[config.mk]
export PLATFORM = asap7
export DESIGN_NAME = pattern_scheduler_flat
export DESIGN_NICKNAME = d
export VERILOG_FILES = /design/src/rtl/pattern_scheduler_pkg.sv /design/src/rtl/pattern_scheduler_if.sv /design/src/rtl/pattern_scheduler_btn_debounce.sv /design/src/rtl/pattern_scheduler.sv /design/src/flat_wrapper.sv
export SDC_FILE = /design/constraint.sdc
export NUM_CORES = 1
export LEC_CHECK = 0
export BUFFER_PORTS_ARGS = -buffer_cell BUFx2_ASAP7_75t_R
export CAP_MARGIN = 20
export CORE_MARGIN = 1
export CORE_UTILIZATION = 30
export CORNER = TC
export DETAILED_ROUTE_END_ITERATION = 8
export GPL_ROUTABILITY_DRIVEN = 0
export PLACE_DENSITY_LB_ADDON = 0.05
export SLEW_MARGIN = 10
export SYNTH_ARGS = -nofsm -noshare
export SYNTH_HDL_FRONTEND = slang
export SYNTH_SLANG_ARGS = --single-unit
export TNS_END_PERCENT = 50
[constraint.sdc]
# times in ps, capacitances in fF
create_clock -name clk -period 520 [get_ports clk]
set_clock_uncertainty 15 [all_clocks]
set_input_delay 104 -clock clk [delete_from_list [all_inputs] [get_ports clk]]
set_output_delay 104 -clock clk [all_outputs]
set_load 5 [all_outputs]
[src/rtl/pattern_scheduler_pkg.sv]
// rtl/pattern_scheduler_pkg.sv - shared constants and types for the pattern scheduler
package pattern_scheduler_pkg;

  localparam int RGB_W = 12;

  // Board wiring order of the pattern sources on pat_rgb
  localparam int PAT_BARS    = 0;
  localparam int PAT_CHECKER = 1;
  localparam int PAT_GRAD    = 2;
  localparam int PAT_SOLID   = 3;

  typedef enum logic {
    WAIT_SYNC = 1'b0,
    RUN       = 1'b1
  } sched_state_t;

  typedef logic [RGB_W-1:0] rgb_t;

endpackage

[src/rtl/pattern_scheduler_if.sv]
// rtl/pattern_scheduler_if.sv - video-side bus between timing/pattern sources and the scheduler
interface pattern_scheduler_if #(
  parameter int NUM_PATTERNS = 4
) ();
  import pattern_scheduler_pkg::*;

  localparam int SEL_W = $clog2(NUM_PATTERNS);

  logic                          frame_start;
  logic                          de;
  logic [RGB_W*NUM_PATTERNS-1:0] pat_rgb;
  logic [RGB_W-1:0]              rgb_out;
  logic [SEL_W-1:0]              pat_sel;
  logic                          sel_change;

  modport master (
    output frame_start, de, pat_rgb,
    input  rgb_out, pat_sel, sel_change
  );

  modport slave (
    input  frame_start, de, pat_rgb,
    output rgb_out, pat_sel, sel_change
  );

endinterface

[src/rtl/pattern_scheduler_btn_debounce.sv]
// rtl/pattern_scheduler_btn_debounce.sv - push-button synchroniser, debouncer and press detector
module btn_debounce #(
  parameter int DEBOUNCE_CYCLES = 250000
) (
  input  logic clk,
  input  logic rst_n,
  input  logic btn,
  output logic level,
  output logic press
);

  localparam int CNT_W = $clog2(DEBOUNCE_CYCLES + 1);
  localparam logic [CNT_W-1:0] CNT_LAST = CNT_W'(DEBOUNCE_CYCLES - 1);

  logic [1:0]       sync;
  logic [CNT_W-1:0] cnt;

  // Counter runs only while the synchronised input disagrees with the accepted level
  always_ff @(posedge clk) begin
    if (!rst_n) begin
      sync  <= '0;
      cnt   <= '0;
      level <= 1'b0;
      press <= 1'b0;
    end else begin
      sync  <= {sync[0], btn};
      press <= 1'b0;
      if (sync[1] == level) begin
        cnt <= '0;
      end else if (cnt == CNT_LAST) begin
        cnt   <= '0;
        level <= sync[1];
        press <= sync[1];
      end else begin
        cnt <= cnt + CNT_W'(1);
      end
    end
  end

endmodule

[src/rtl/pattern_scheduler.sv]
// rtl/pattern_scheduler.sv - selects the active test pattern and switches it only at frame boundaries
module pattern_scheduler
  import pattern_scheduler_pkg::*;
#(
  parameter int NUM_PATTERNS       = 4,
  parameter int FRAMES_PER_PATTERN = 60,
  parameter int DEBOUNCE_CYCLES    = 250000
) (
  input  logic clk,
  input  logic rst_n,
  input  logic btn_next,
  input  logic auto_en,
  pattern_scheduler_if.slave bus
);

  localparam int SEL_W = $clog2(NUM_PATTERNS);
  localparam int CNT_W = $clog2(FRAMES_PER_PATTERN + 1);
  localparam logic [CNT_W-1:0] CNT_LAST = CNT_W'(FRAMES_PER_PATTERN - 1);
  localparam logic [SEL_W-1:0] SEL_LAST = SEL_W'(NUM_PATTERNS - 1);

  sched_state_t     state;
  logic [SEL_W-1:0] pat_sel;
  logic [SEL_W-1:0] next_sel;
  logic [SEL_W-1:0] effective_sel;
  logic [CNT_W-1:0] frame_cnt;
  logic             pending;
  logic             sel_change;
  rgb_t             rgb_out;
  logic             btn_level;
  logic             btn_press;
  logic             auto_tc;
  logic             advance;
  logic             show;
  rgb_t             src [NUM_PATTERNS];

  btn_debounce #(
    .DEBOUNCE_CYCLES(DEBOUNCE_CYCLES)
  ) u_btn (
    .clk   (clk),
    .rst_n (rst_n),
    .btn   (btn_next),
    .level (btn_level),
    .press (btn_press)
  );

  for (genvar i = 0; i < NUM_PATTERNS; i++) begin : g_src
    assign src[i] = bus.pat_rgb[i*RGB_W +: RGB_W];
  end

  // The advancing frame_start cycle already renders pixel (0,0) from the new source
  always_comb begin
    next_sel      = (pat_sel == SEL_LAST) ? '0 : pat_sel + SEL_W'(1);
    auto_tc       = auto_en && (frame_cnt == CNT_LAST);
    advance       = (state == RUN) && bus.frame_start && (pending || auto_tc);
    effective_sel = advance ? next_sel : pat_sel;
    show          = ((state == RUN) || bus.frame_start) && bus.de;
  end

  always_ff @(posedge clk) begin
    if (!rst_n) begin
      state      <= WAIT_SYNC;
      pat_sel    <= '0;
      pending    <= 1'b0;
      frame_cnt  <= '0;
      sel_change <= 1'b0;
      rgb_out    <= '0;
    end else begin
      sel_change <= advance;
      rgb_out    <= show ? src[effective_sel] : '0;
      case (state)
        WAIT_SYNC: begin
          if (bus.frame_start) state <= RUN;
        end
        RUN: begin
          if (advance) pat_sel <= next_sel;
          // A press landing on an advancing frame_start belongs to the new frame
          if (btn_press && btn_level) pending <= 1'b1;
          else if (advance)           pending <= 1'b0;
          if (!auto_en || advance)    frame_cnt <= '0;
          else if (bus.frame_start)   frame_cnt <= frame_cnt + CNT_W'(1);
        end
      endcase
    end
  end

  assign bus.rgb_out    = rgb_out;
  assign bus.pat_sel    = pat_sel;
  assign bus.sel_change = sel_change;

endmodule
[src/flat_wrapper.sv]
// flat-port wrapper written by rule: the top's interface ports become plain ports
module pattern_scheduler_flat import pattern_scheduler_pkg::*;
#(
  parameter int NUM_PATTERNS       = 4,
  parameter int FRAMES_PER_PATTERN = 60,
  parameter int DEBOUNCE_CYCLES    = 250000
)
  (clk, rst_n, btn_next, auto_en, bus_frame_start, bus_de, bus_pat_rgb, bus_rgb_out, bus_pat_sel, bus_sel_change);
  pattern_scheduler_if #(.NUM_PATTERNS(NUM_PATTERNS)) bus_i ();
  input  logic clk;
  input  logic rst_n;
  input  logic btn_next;
  input  logic auto_en;
  input wire logic [$bits(bus_i.frame_start)-1:0] bus_frame_start;
  input wire logic [$bits(bus_i.de)-1:0] bus_de;
  input wire logic [$bits(bus_i.pat_rgb)-1:0] bus_pat_rgb;
  output wire logic [$bits(bus_i.rgb_out)-1:0] bus_rgb_out;
  output wire logic [$bits(bus_i.pat_sel)-1:0] bus_pat_sel;
  output wire logic [$bits(bus_i.sel_change)-1:0] bus_sel_change;
  assign bus_i.frame_start = bus_frame_start;
  assign bus_i.de = bus_de;
  assign bus_i.pat_rgb = bus_pat_rgb;
  assign bus_rgb_out = bus_i.rgb_out;
  assign bus_pat_sel = bus_i.pat_sel;
  assign bus_sel_change = bus_i.sel_change;
  pattern_scheduler #(.NUM_PATTERNS(NUM_PATTERNS), .FRAMES_PER_PATTERN(FRAMES_PER_PATTERN), .DEBOUNCE_CYCLES(DEBOUNCE_CYCLES)) u_core (.clk(clk), .rst_n(rst_n), .btn_next(btn_next), .auto_en(auto_en), .bus(bus_i));
endmodule
# Yosys cells after proc, flatten, opt, wreduce, memory -nomap -nowiden
# Cells that the tools add are included.
# op_classes
add_sub_neg,3
n_eq_ne,4
n_reduce_logical,17
bitwise_logic,4
muxes,11
n_lt_le_gt_ge,1
# ops
op,count
12-bit binary-select mux with 2-bit select,1
12-bit two-way mux,2
"18-bit by 1-bit adder with 18-bit output, second input constant",1
"18-bit == test, second input constant",1
6-bit two-way mux,2
2-bit AND reduction,4
"6-bit by 1-bit adder with 6-bit output, second input constant",1
"6-bit == test, second input constant",1
3-bit OR reduction,2
1-bit logical AND,5
1-bit two-way mux,4
2-bit two-way mux,2
2-bit nonzero test,2
"3-bit greater-or-equal comparator, second input constant",1
1-bit logical OR,3
1-bit NOT,3
2-bit NOT with 3-bit output,1
"2-bit by 1-bit adder with 2-bit output, second input constant",1
"2-bit == test, second input constant",1
1-bit == test,1
1-bit logical NOT,1
# totals
wordCells,50
output_inout_bits,15
regBits,45
in_bits,54

# Logic depth before layout (Yosys ltp)
# Gate-level depths: netlist of the first run.
# logic_depth
word_depth,9
ltp_mapped,8
mapped_depth_nobuf,5

# By module
# From an unflattened synthesis of the first run, not the netlist that was laid out.
# unflattened
cells_unflattened,513
area_unflattened_um2,59.953
# modules_own_cells
mod,instances,area_each_um2,cells_each
pattern_scheduler,1,45.329,411
btn_debounce,1,14.624,102

# Worst setup path before layout of the first run
# OpenSTA, ideal clock, no wires.
# synth_timing
kind,input to register
start,in bus_frame_start
end,reg u_core.rgb_out[11] (netlist: u_core.bus.rgb_out[11])
setup_time_ps,5.8
n_path_buf,2
arrival_ps,316.5
stages,7
path_slack_ps,182.7
cell_sequence,BUFx3 -> INVx1 -> BUFx2 -> OA211x2 -> AO221x1 -> OR5x1 -> AO22x2
# synth_between
elab_chain_len,7
word_cells_on_any_way,10
cone_classes,4 x mux; 1 x bitwise; 5 x reduce/logical
# synth_rtl
element,line_no,rtl
"start, declared",flat_wrapper.sv:14,input wire logic [$bits(bus_i.frame_start)-1:0] bus_frame_start;
1-bit logical AND (2 in a row),pattern_scheduler.sv:54,advance = (state == RUN) && bus.frame_start && (pending || auto_tc);
2-bit two-way mux,n/a,
2-bit NOT with 3-bit output (not written as such),pattern_scheduler.sv:69,rgb_out <= show ? src[effective_sel] : '0;
12-bit binary-select mux with 2-bit select,pattern_scheduler.sv:69,
12-bit two-way mux (not written as such) (2 in a row),pattern_scheduler.sv:69,
"end signal, assigned",pattern_scheduler.sv:69,
"end, declared",pattern_scheduler.sv:28,rgb_t rgb_out;
# Several ways; a longest one is shown, not always the timed one. The select of a mux whose other input is x is not followed.
# A chain may end at the register's enable or synchronous reset.

# Final worst setup path of the first run
# layout_timing
start,reg u_core.pat_sel[0] (netlist: u_core.bus.pat_sel[0])
end,out bus_pat_sel[0]
# layout_rtl
element,line_no,rtl
"start, declared",pattern_scheduler.sv:22,logic [SEL_W-1:0] pat_sel;
"start signal, assigned",pattern_scheduler.sv:75,if (advance) pat_sel <= next_sel;
"end, declared",flat_wrapper.sv:18,output wire logic [$bits(bus_i.pat_sel)-1:0] bus_pat_sel;
# No word-level cell between the ends.

==> results.py, run 1 <==
metrics = {
    "grt": {
        "grt_pass1_vias": 4596,
        "grt.total_usage": 0.0790,
        "grt_max_degree": 52,
        "grt_overflow": 0,
        "grt_pass1_wl_um": 2460,
    },
    "pwr": {
        "swShare": 0.282,
        "p_leak_nw": 56.6,
        "internal_power_mw": 0.166,
        "p_sw_mw": 0.0651,
        "p_clk_frac": 0.349,
        "sequentialPowerShare": 0.453,
        "power_mw": 0.231,
        "comb_power_share": 0.198,
        "ir_worst_vdd_v": 0.00149,
        "p_per_area_mw_per_mm2": 3690,
    },
    "finish": {
        "num-fill-cells": 911,
        "diodes": 0,
        "drive_above_1_share": 0.435,
        "fin_cells": 626,
        "nets": 579,
        "final_cell_mix": "68 x BUFx2, 67 x AND3x1, 65 x AND2x2, 53 x AND4x1, 45 x DFFHQNx1",
        "final_common_cell": "BUFx2",
        "stdcell_area_um2": 62.7,
        "syn2layout_area_growth_pct": 11.1,
    },
    "clocking": {
        "ctsHtreeMaxLevel": 2,
        "cts_buffer_depth": 2,
        "clockRootBuffer": "BUFx4",
        "cts_hold_buf": 0,
        "clk_pin_slew_ps": 29,
        "clk_latency_ps": 61,
        "cts.sinks": 45,
        "cts_setup_buffers": 0,
        "tritoncts": "done",
        "numCtsBuffers": 5,
        "cts-resized-gates": 0,
    },
    "worst_setup_path": {
        "worstPathCellList": "INVx1 -> BUFx3 -> BUFx2",
        "worstSetupPathType": "reg -> out",
        "crit_path_start_kind": "flop",
        "cp-end-kind": "primary output",
        "critical-path-top-delay-family": "buffers and inverters",
        "worst-path-buf-inv": 3,
        "worstPathRequired_ps": 401,
        "cpMaxStageDelayCell": "BUFx3",
        "crit_fanout": 33,
        "crit_path_max_incr_delay_ps": 69,
        "critPathArrivalTime_ps": 305,
    },
    "route": {
        "m2_length_um": 713,
        "wl_um": 1640,
        "num_vias": 5014,
        "m4WireLength_um": 125,
        "m3_length_um": 762,
        "drcViolationCount": 0,
        "drt_iter0_markers": 114,
        "wire_per_inst_um": 2.62,
        "routed_via_density": 8.01,
        "first_pass_iters": 4,
        "antenna_left": 0,
    },
    "synth": {
        "synth_nets": 545,
        "synthDistinctLibCells": 31,
        "synthCells": 491,
        "ys_ff_latch": 45,
        "syn_area_um2": 56.4,
        "seq_area_frac_synth": 0.233,
        "yosys_warnings": 1,
        "synth.avg_cell_area_um2": 0.115,
    },
    "timing": {
        "rsz0062_at_grt": "false",
        "worstMarginPinSlew_ps": 204,
        "slew_violations": 0,
        "finalCriticalPeriod_ps": 424,
        "min_period_over_period": 0.815,
        "fmax_mhz": 2360,
        "setup_viol": 0,
        "tns_ps": 0,
        "slew_headroom": 0.362,
        "hold_viol": 0,
    },
    "run_status": {
        "status": "finished clean",
    },
    "placement": {
        "dp_hpwl_um": 1050,
        "post_dp_cell_area_um2": 61.3,
        "io_buffers": 68,
        "place_inst": 618,
    },
    "floorplanning": {
        "core_area_um2": 184,
        "start_util": 0.306,
        "dieArea_um2": 247,
        "ios": 69,
        "die_w_um": 15.7,
        "placementRows": 50,
        "chipHeight_um": 15.7,
    },
    "flow_run": {
        "drv_cap": 0,
    },
    "hold_path": {
        "hold_path_class": "in -> reg",
    },
}
==> registers in the layout, indices dropped and copies added, names as in the netlist <==
signal                 count
u_core.frame_cnt           6
u_core.u_btn.press         1
u_core.bus.sel_change      1
u_core.state               1
u_core.pending             1
u_core.bus.pat_sel         2
u_core.bus.rgb_out        12
u_core.u_btn.sync          2
u_core.u_btn.level         1
u_core.u_btn.cnt          18
==> layout make-up <==
type                            instances  area (µm²)  area share
Inverter                               33        1.46      0.0233
Sequential cell                        45        13.1       0.209
Clock buffer                            7        1.06      0.0170
Multi-Input combinational cell        363        37.9       0.605
Tap cell                              100        2.92      0.0465
Clock inverter                          1       0.321     0.00512
Timing Repair Buffer                   77        5.86      0.0935
==> cells by family (layout without fill, tap and decap cells) <==
group	after synthesis	in the layout	share of synthesized area
compound gates	99	99	0.221
xor+xnor	7	7	0.0199
buf+inv	83	118	0.0946
flops	45	45	0.233
simple gates	257	257	0.432
==> cells in the mapped netlist, drive strengths merged <==
cell | number | area [µm²]
AND2 | 65 | 5.69
AND3 | 67 | 5.86
AND4 | 53 | 5.41
AND5 | 1 | 0.117
AO21 | 2 | 0.175
AO22 | 12 | 1.74
AO221 | 24 | 3.50
AO31 | 1 | 0.233
AO32 | 1 | 0.117
AOI221 | 1 | 0.204
BUF | 50 | 3.88
DFFHQN | 45 | 13.1
INV | 33 | 1.46
NAND2 | 17 | 1.49
NOR2 | 3 | 0.262
NOR3 | 1 | 0.160
OA21 | 25 | 2.55
OA211 | 27 | 3.15
OA31 | 1 | 0.219
OAI21 | 5 | 0.583
OR2 | 6 | 0.612
OR3 | 8 | 0.700
OR4 | 10 | 1.02
OR5 | 26 | 3.03
XNOR2 | 3 | 0.481
XOR2 | 4 | 0.642
==> worst reg2reg max path, stage by stage, from the launching register on <==
cell,delay [ps]
DFFHQNx1,57
INVx1,67
AND4x1,124
AO221x1,56
OR5x1,26
AO22x2,26
==> power groups by stage <==
stage          clock [mW]  combinational (mW)  sequential [mW]
2_1_floorplan           0              0.0299            0.109
3_3_place_gp            0              0.0454            0.109
3_5_place_dp            0              0.0456            0.109
4_1_cts            0.0830              0.0457            0.105
5_1_grt            0.0859              0.0478            0.105
6_report           0.0807              0.0458            0.105
==> path summary, 6_finish.rpt <==
path                                            start                     to  slack [ps]  cells after the start
worst min register to register   u_core.u_btn.sync[0]   u_core.u_btn.sync[1]          44                      2
worst min-delay path                         btn_next   u_core.u_btn.sync[0]          43                      2
worst max-delay path            u_core.bus.pat_sel[0]         bus_pat_sel[0]          96                      3
worst max register to register  u_core.bus.pat_sel[0]  u_core.bus.rgb_out[5]         138                      5
==> routing by layer <==
layer | part of all wire | track usage | vias to the layer above
M7 | 0 | 0 | -
M6 | 0 | 0 | 0
M5 | 0.024 | 0.0157 | 0
M4 | 0.076 | 0.0258 | 46
M3 | 0.46 | 0.154 | 258
M2 | 0.43 | 0.187 | 2778
M1 | - | - | 1932
==> through the flow <==
stage               setup WS, ps  utilization  hold WS (ps)
global route                84.5        0.340          38.6
finish                      96.2        0.340          43.2
CTS                          100        0.340          39.9
floorplan                    183            -          44.0
global placement             103        0.332          44.8
detailed placement           101        0.332          44.9
Note: power is estimated with default switching activity, not from simulation.
==> run 2: changes to the inputs <==
- clock period: 520 -> 350 ps (I/O delays scaled with it)
==> results.py, run 2 (synthesis gave the netlist of run 1 again) <==
metrics = {
    "timing": {
        "slew_violations": 0,
        "setup_viol": 0,
        "worstMarginPinSlew_ps": 123,
        "finalCriticalPeriod_ps": 335,
        "min_period_over_period": 0.958,
        "fmax_mhz": 2980,
        "tns_ps": 0,
        "hold_viol": 0,
        "hold_ws_ps": 8.63,
        "slew_headroom": 0.616,
        "rsz0062_at_grt": "false",
    },
    "route": {
        "routed_via_density": 7.92,
        "wl_um": 1650,
        "num_vias": 5090,
        "antenna_left": 0,
        "drt_iter0_markers": 219,
        "first_pass_iters": 4,
        "wire_per_inst_um": 2.57,
        "drcViolationCount": 0,
    },
    "flow_run": {
        "drv_cap": 0,
    },
    "floorplanning": {
        "core_area_um2": 184,
        "placementRows": 50,
        "ios": 69,
        "die_w_um": 15.7,
        "dieArea_um2": 247,
        "chipHeight_um": 15.7,
        "start_util": 0.306,
    },
    "worst_setup_path": {
        "crit_path_start_kind": "flop",
        "cpMaxStageDelayCell": "OR5x1",
        "worstPathRequired_ps": 400,
        "worstPathCellList": "OR2x6 -> OR5x1 -> BUFx6f -> AND3x1 -> OR5x1 -> AO22x2",
        "crit-reg2reg-launch": "u_core.frame_cnt[0]",
        "worstSetupPathType": "reg -> reg",
        "critPathArrivalTime_ps": 385,
        "crit_path_max_incr_delay_ps": 81,
        "crit_fanout": 14,
        "rr_worst_depth": 6,
        "r2r_end": "u_core.bus.rgb_out[9]",
        "crit_top_cell": "OR5x1",
        "r2r_slack_ps": 15,
        "cp-end-kind": "flop",
    },
    "clocking": {
        "clockRootBuffer": "BUFx4",
        "cts.sinks": 45,
        "cts_setup_buffers": 0,
        "clk_pin_slew_ps": 31,
        "ctsHtreeMaxLevel": 2,
        "cts-resized-gates": 0,
        "numCtsBuffers": 5,
        "tritoncts": "done",
        "clk_latency_ps": 62,
        "cts_buffer_depth": 2,
        "cts_hold_buf": 0,
    },
    "finish": {
        "final_cell_mix": "68 x BUFx2, 67 x AND3x1, 65 x AND2x2, 53 x AND4x1, 45 x DFFHQNx1",
        "syn2layout_area_growth_pct": 14.3,
        "stdcell_area_um2": 64.5,
        "diodes": 0,
        "final_common_cell": "BUFx2",
        "max_flop_register": "u_core.u_btn.cnt",
        "multi_input_area_um2": 37.9,
        "largestRegisters": "u_core.u_btn.cnt x18, u_core.bus.rgb_out x12, u_core.frame_cnt x6",
        "seq_area_um2": 13.1,
        "nets": 596,
        "num-fill-cells": 939,
        "drive_above_1_share": 0.453,
        "largest_reg_flops": 18,
    },
    "grt": {
        "grt_pass1_wl_um": 2520,
        "grt_pass1_vias": 4812,
        "grt_overflow": 0,
        "grt.total_usage": 0.0803,
        "grt_max_degree": 52,
    },
    "hold_path": {
        "worstHoldEndpoint": "u_core.u_btn.sync[0]",
        "hold_path_class": "in -> reg",
        "hold_path_depth": 2,
        "holdCritStartpoint": "btn_next",
    },
    "run_status": {
        "status": "finished clean",
    },
    "pwr": {
        "ir_worst_vdd_v": 0.00169,
        "p_per_area_mw_per_mm2": 5050,
        "p_leak_nw": 60.9,
        "power_mw": 0.326,
    },
    "placement": {
        "post_dp_cell_area_um2": 63.4,
        "io_buffers": 68,
        "dp_hpwl_um": 1080,
    },
}
-- run 2: changes by cell type in the layout (fill, tap and decap cells not counted) --
cell	before	now
BUFx3	7	14
INVx6	0	2
CKINVDCx6p67	0	1
CKINVDCx5p33	1	0
BUFx6f	2	12
BUFx24	1	0
BUFx4f	1	0
-- run 2: area by class of cell --
cell class | instances | share of cell area
multi-input combinational | 363 | 0.589
tap | 100 | 0.0452
sequential | 45 | 0.204
clock buffer | 5 | 0.00792
clock inverter | 3 | 0.00905
timing repair buffer | 94 | 0.123
inverter | 33 | 0.0226
-- run 2: worst max-delay path by stage --
stage / startpoint / endpoint / slack, ps / cells after the start
floorplan: u_core.frame_cnt[0] / u_core.bus.rgb_out[11] / 25 / 7
global placement: auto_en / u_core.bus.rgb_out[5] / 11 / 7
detailed placement: auto_en / u_core.bus.rgb_out[5] / 12 / 7
CTS: u_core.frame_cnt[0] / u_core.bus.rgb_out[5] / 14 / 6
global route: u_core.frame_cnt[0] / u_core.bus.rgb_out[5] / 4 / 6
finish: u_core.frame_cnt[0] / u_core.bus.rgb_out[9] / 15 / 6
-- run 2: through the flow --
step	utilization	setup WS [ps]	std cells
final	0.349	14.8	643
after global placement	0.344	10.9	635
after detailed placement	0.344	12.2	635
after floorplan	-	24.8	491
after global routing	0.349	3.78	643
after CTS	0.349	14.4	643
-- run 2: where the power goes --
part	internal (mW)	switching [mW]	leakage, nW
registers	0.154	0.00127	9.93
logic	0.0326	0.0376	49.9
clock network	0.0331	0.0671	1.08
-- run 2: worst max-delay path, delay by kind of cell (launching register included) --
kind	cells	cell delay [ps]
buf+inv	1	40
simple gates	4	190
flops	1	60
compound gates	1	30
-- run 2: per-layer routing --
layer  vias to the layer above  share of wire  wire length, µm  global-route usage
M1                        1966              -                -                   -
M2                        2792           0.43              714               0.190
M3                         281           0.47              777               0.160
M4                          51          0.068              113              0.0199
M5                           0          0.028               46              0.0173
M6                           0              0                0                   0
M7                           -              0                0                   0
==> run 3: changes to the inputs <==
- ABC_AREA: default -> 1
==> results.py, run 3 <==
metrics = {
    "synth": {
        "yosysMostFrequentCell": "INVx1",
        "synthDistinctLibCells": 31,
        "synthAdderAreaFrac": 0,
        "synth_common_cells": "85 x INVx1, 54 x NOR2x1, 45 x AOI21x1, 45 x DFFHQNx1, 31 x OAI21x1",
        "ys.flop_type": "DFFHQNx1",
        "yosys.area_share.simple": 0.261,
        "synth_nets": 406,
        "synth-xor-area-share": 0.0469,
        "seq_area_frac_synth": 0.320,
        "synth.avg_cell_area_um2": 0.117,
        "ys_ff_latch": 45,
        "synthCells": 352,
        "synth_area_leaders": "DFFHQNx1 32%, AOI21x1 13%, NOR2x1 12%",
        "async_flop_share": 0,
        "syn_area_um2": 41.1,
        "yosys.area.top_type": "DFFHQNx1",
        "synth_comb_area_leader": "simple AND/OR/NAND/NOR gates",
        "synth_top_area_frac": 0.320,
        "synth_compound_area_frac": 0.243,
        "yosys_warnings": 1,
    },
    "worst_setup_path": {
        "worstPathRequired_ps": 390,
        "crit_path_start_kind": "flop",
        "r2r_slack_ps": 30,
        "cp-startpoint": "u_core.frame_cnt[3]",
        "worstSetupPathType": "reg -> reg",
        "rr_worst_depth": 8,
        "crit_end": "u_core.bus.rgb_out[8]",
        "crit_fanout": 25,
        "cp-end-kind": "flop",
        "r2r_end": "u_core.bus.rgb_out[8]",
        "crit-reg2reg-launch": "u_core.frame_cnt[3]",
        "critPathArrivalTime_ps": 359,
    },
    "clocking": {
        "cts_buffer_depth": 2,
        "clockRootBuffer": "BUFx4",
        "clk_latency_ps": 61,
        "clk_pin_slew_ps": 30,
        "cts.sinks": 45,
        "cts-resized-gates": 0,
        "ctsHtreeMaxLevel": 2,
        "numCtsBuffers": 5,
        "cts_setup_buffers": 0,
        "tritoncts": "done",
        "cts_hold_buf": 0,
    },
    "timing": {
        "hold_ws_ps": 8.66,
        "hold_viol": 0,
        "slew_violations": 0,
        "setup_viol": 0,
        "rsz0062_at_grt": "false",
        "tns_ps": 0,
        "min_period_over_period": 0.913,
        "fmax_mhz": 3130,
        "slew_headroom": 0.543,
        "worstMarginPinSlew_ps": 146,
        "finalCriticalPeriod_ps": 320,
    },
    "finish": {
        "final_cell_mix": "85 x INVx1, 68 x BUFx2, 54 x NOR2x1, 45 x AOI21x1, 45 x DFFHQNx1",
        "drive_above_1_share": 0.267,
        "diodes": 0,
        "syn2layout_area_growth_pct": 18.5,
        "nets": 472,
        "final_common_cell": "INVx1",
        "max_flop_register": "u_core.u_btn.cnt",
        "largest_reg_flops": 18,
        "num-fill-cells": 731,
        "largestRegisters": "u_core.u_btn.cnt x18, u_core.bus.rgb_out x12, u_core.frame_cnt x6",
    },
    "route": {
        "antenna_left": 0,
        "drcViolationCount": 0,
        "wl_um": 778,
        "drt_iter0_markers": 35,
        "wire_per_inst_um": 1.54,
        "first_pass_iters": 3,
        "num_vias": 2784,
        "routed_via_density": 5.51,
    },
    "pwr": {
        "power_mw": 0.304,
        "p_per_area_mw_per_mm2": 6260,
        "p_leak_nw": 39.1,
        "ir_worst_vdd_v": 0.00193,
    },
    "floorplanning": {
        "core_area_um2": 135,
        "dieArea_um2": 188,
        "placementRows": 43,
        "start_util": 0.303,
        "ios": 69,
        "die_w_um": 13.7,
        "chipHeight_um": 13.7,
    },
    "grt": {
        "grt_pass1_vias": 2906,
        "grt_overflow": 0,
        "grt_max_degree": 26,
        "grt_pass1_wl_um": 1310,
        "grt.total_usage": 0.0542,
    },
    "hold_path": {
        "holdCritStartpoint": "btn_next",
        "hold_path_class": "in -> reg",
    },
    "run_status": {
        "status": "finished clean",
    },
    "placement": {
        "dp_hpwl_um": 602,
        "io_buffers": 68,
    },
    "flow_run": {
        "drv_cap": 0,
    },
}
## run 3: critical path, cell delays in order (launching register included)
cell and delay, ps:
DFFHQNx1 67, NOR2x1 23, NAND2x1 13, OAI21x1 30, NAND3x2 24, NAND2x2 70
NOR2x1 30, OAI21x1 19, AOI21x1 13
## run 3: cell type report
class | instances | area (µm²) | area share
clock buffer | 6 | 0.948 | 0.0195
clock inverter | 2 | 0.175 | 0.00360
inverter | 86 | 3.78 | 0.0776
multi-input combinational | 206 | 22.6 | 0.465
sequential | 45 | 13.1 | 0.270
tap | 86 | 2.51 | 0.0516
timing repair buffer | 74 | 5.48 | 0.113
## run 3: logic make-up after synthesis
family                 count (synthesis)
AND/OR/NAND/NOR                      108
XOR/XNOR                              12
flip-flops                            45
AO/OA/AOI/OAI                         86
buffers and inverters                101
## run 3: metal layers
layer | routed length [µm] | GRT usage | vias up
M3 | 351 | 0.101 | 105
M6 | 0 | 0 | 0
M1 | - | - | 1217
M2 | 328 | 0.116 | 1413
M4 | 50 | 0.0256 | 49
M7 | 0 | 0 | -
M5 | 47 | 0.0248 | 0
## run 3: power breakdown
part	total (mW)	internal (mW)	switching, mW	leakage [nW]
sequential	0.155	0.154	0.00131	9.91
clock	0.115	0.0574	0.0573	1.52
combinational	0.0348	0.0155	0.0192	27.6
total	0.304	0.226	0.0778	39.1
## run 3: through the flow
stage / util / cells / area [µm²] / setup slack, ps
6_report: 0.359 / 505 / 48.6 / 30.4
5_1_grt: 0.359 / 505 / 48.6 / 9.71
3_3_place_gp: 0.351 / 497 / 47.5 / 20.4
3_5_place_dp: 0.351 / 497 / 47.5 / 19.4
4_1_cts: 0.359 / 505 / 48.6 / 29.5
2_1_floorplan: - / 352 / 41.1 / 56.5
## run 3: worst min path at each step
stage | to | cells after the start
final | u_core.u_btn.sync[0] | 2
after global placement | u_core.u_btn.sync[1] | 1
after detailed placement | u_core.u_btn.sync[1] | 1
after global routing | u_core.u_btn.sync[0] | 2
after floorplan | u_core.u_btn.sync[1] | 1
after CTS | u_core.u_btn.sync[0] | 2
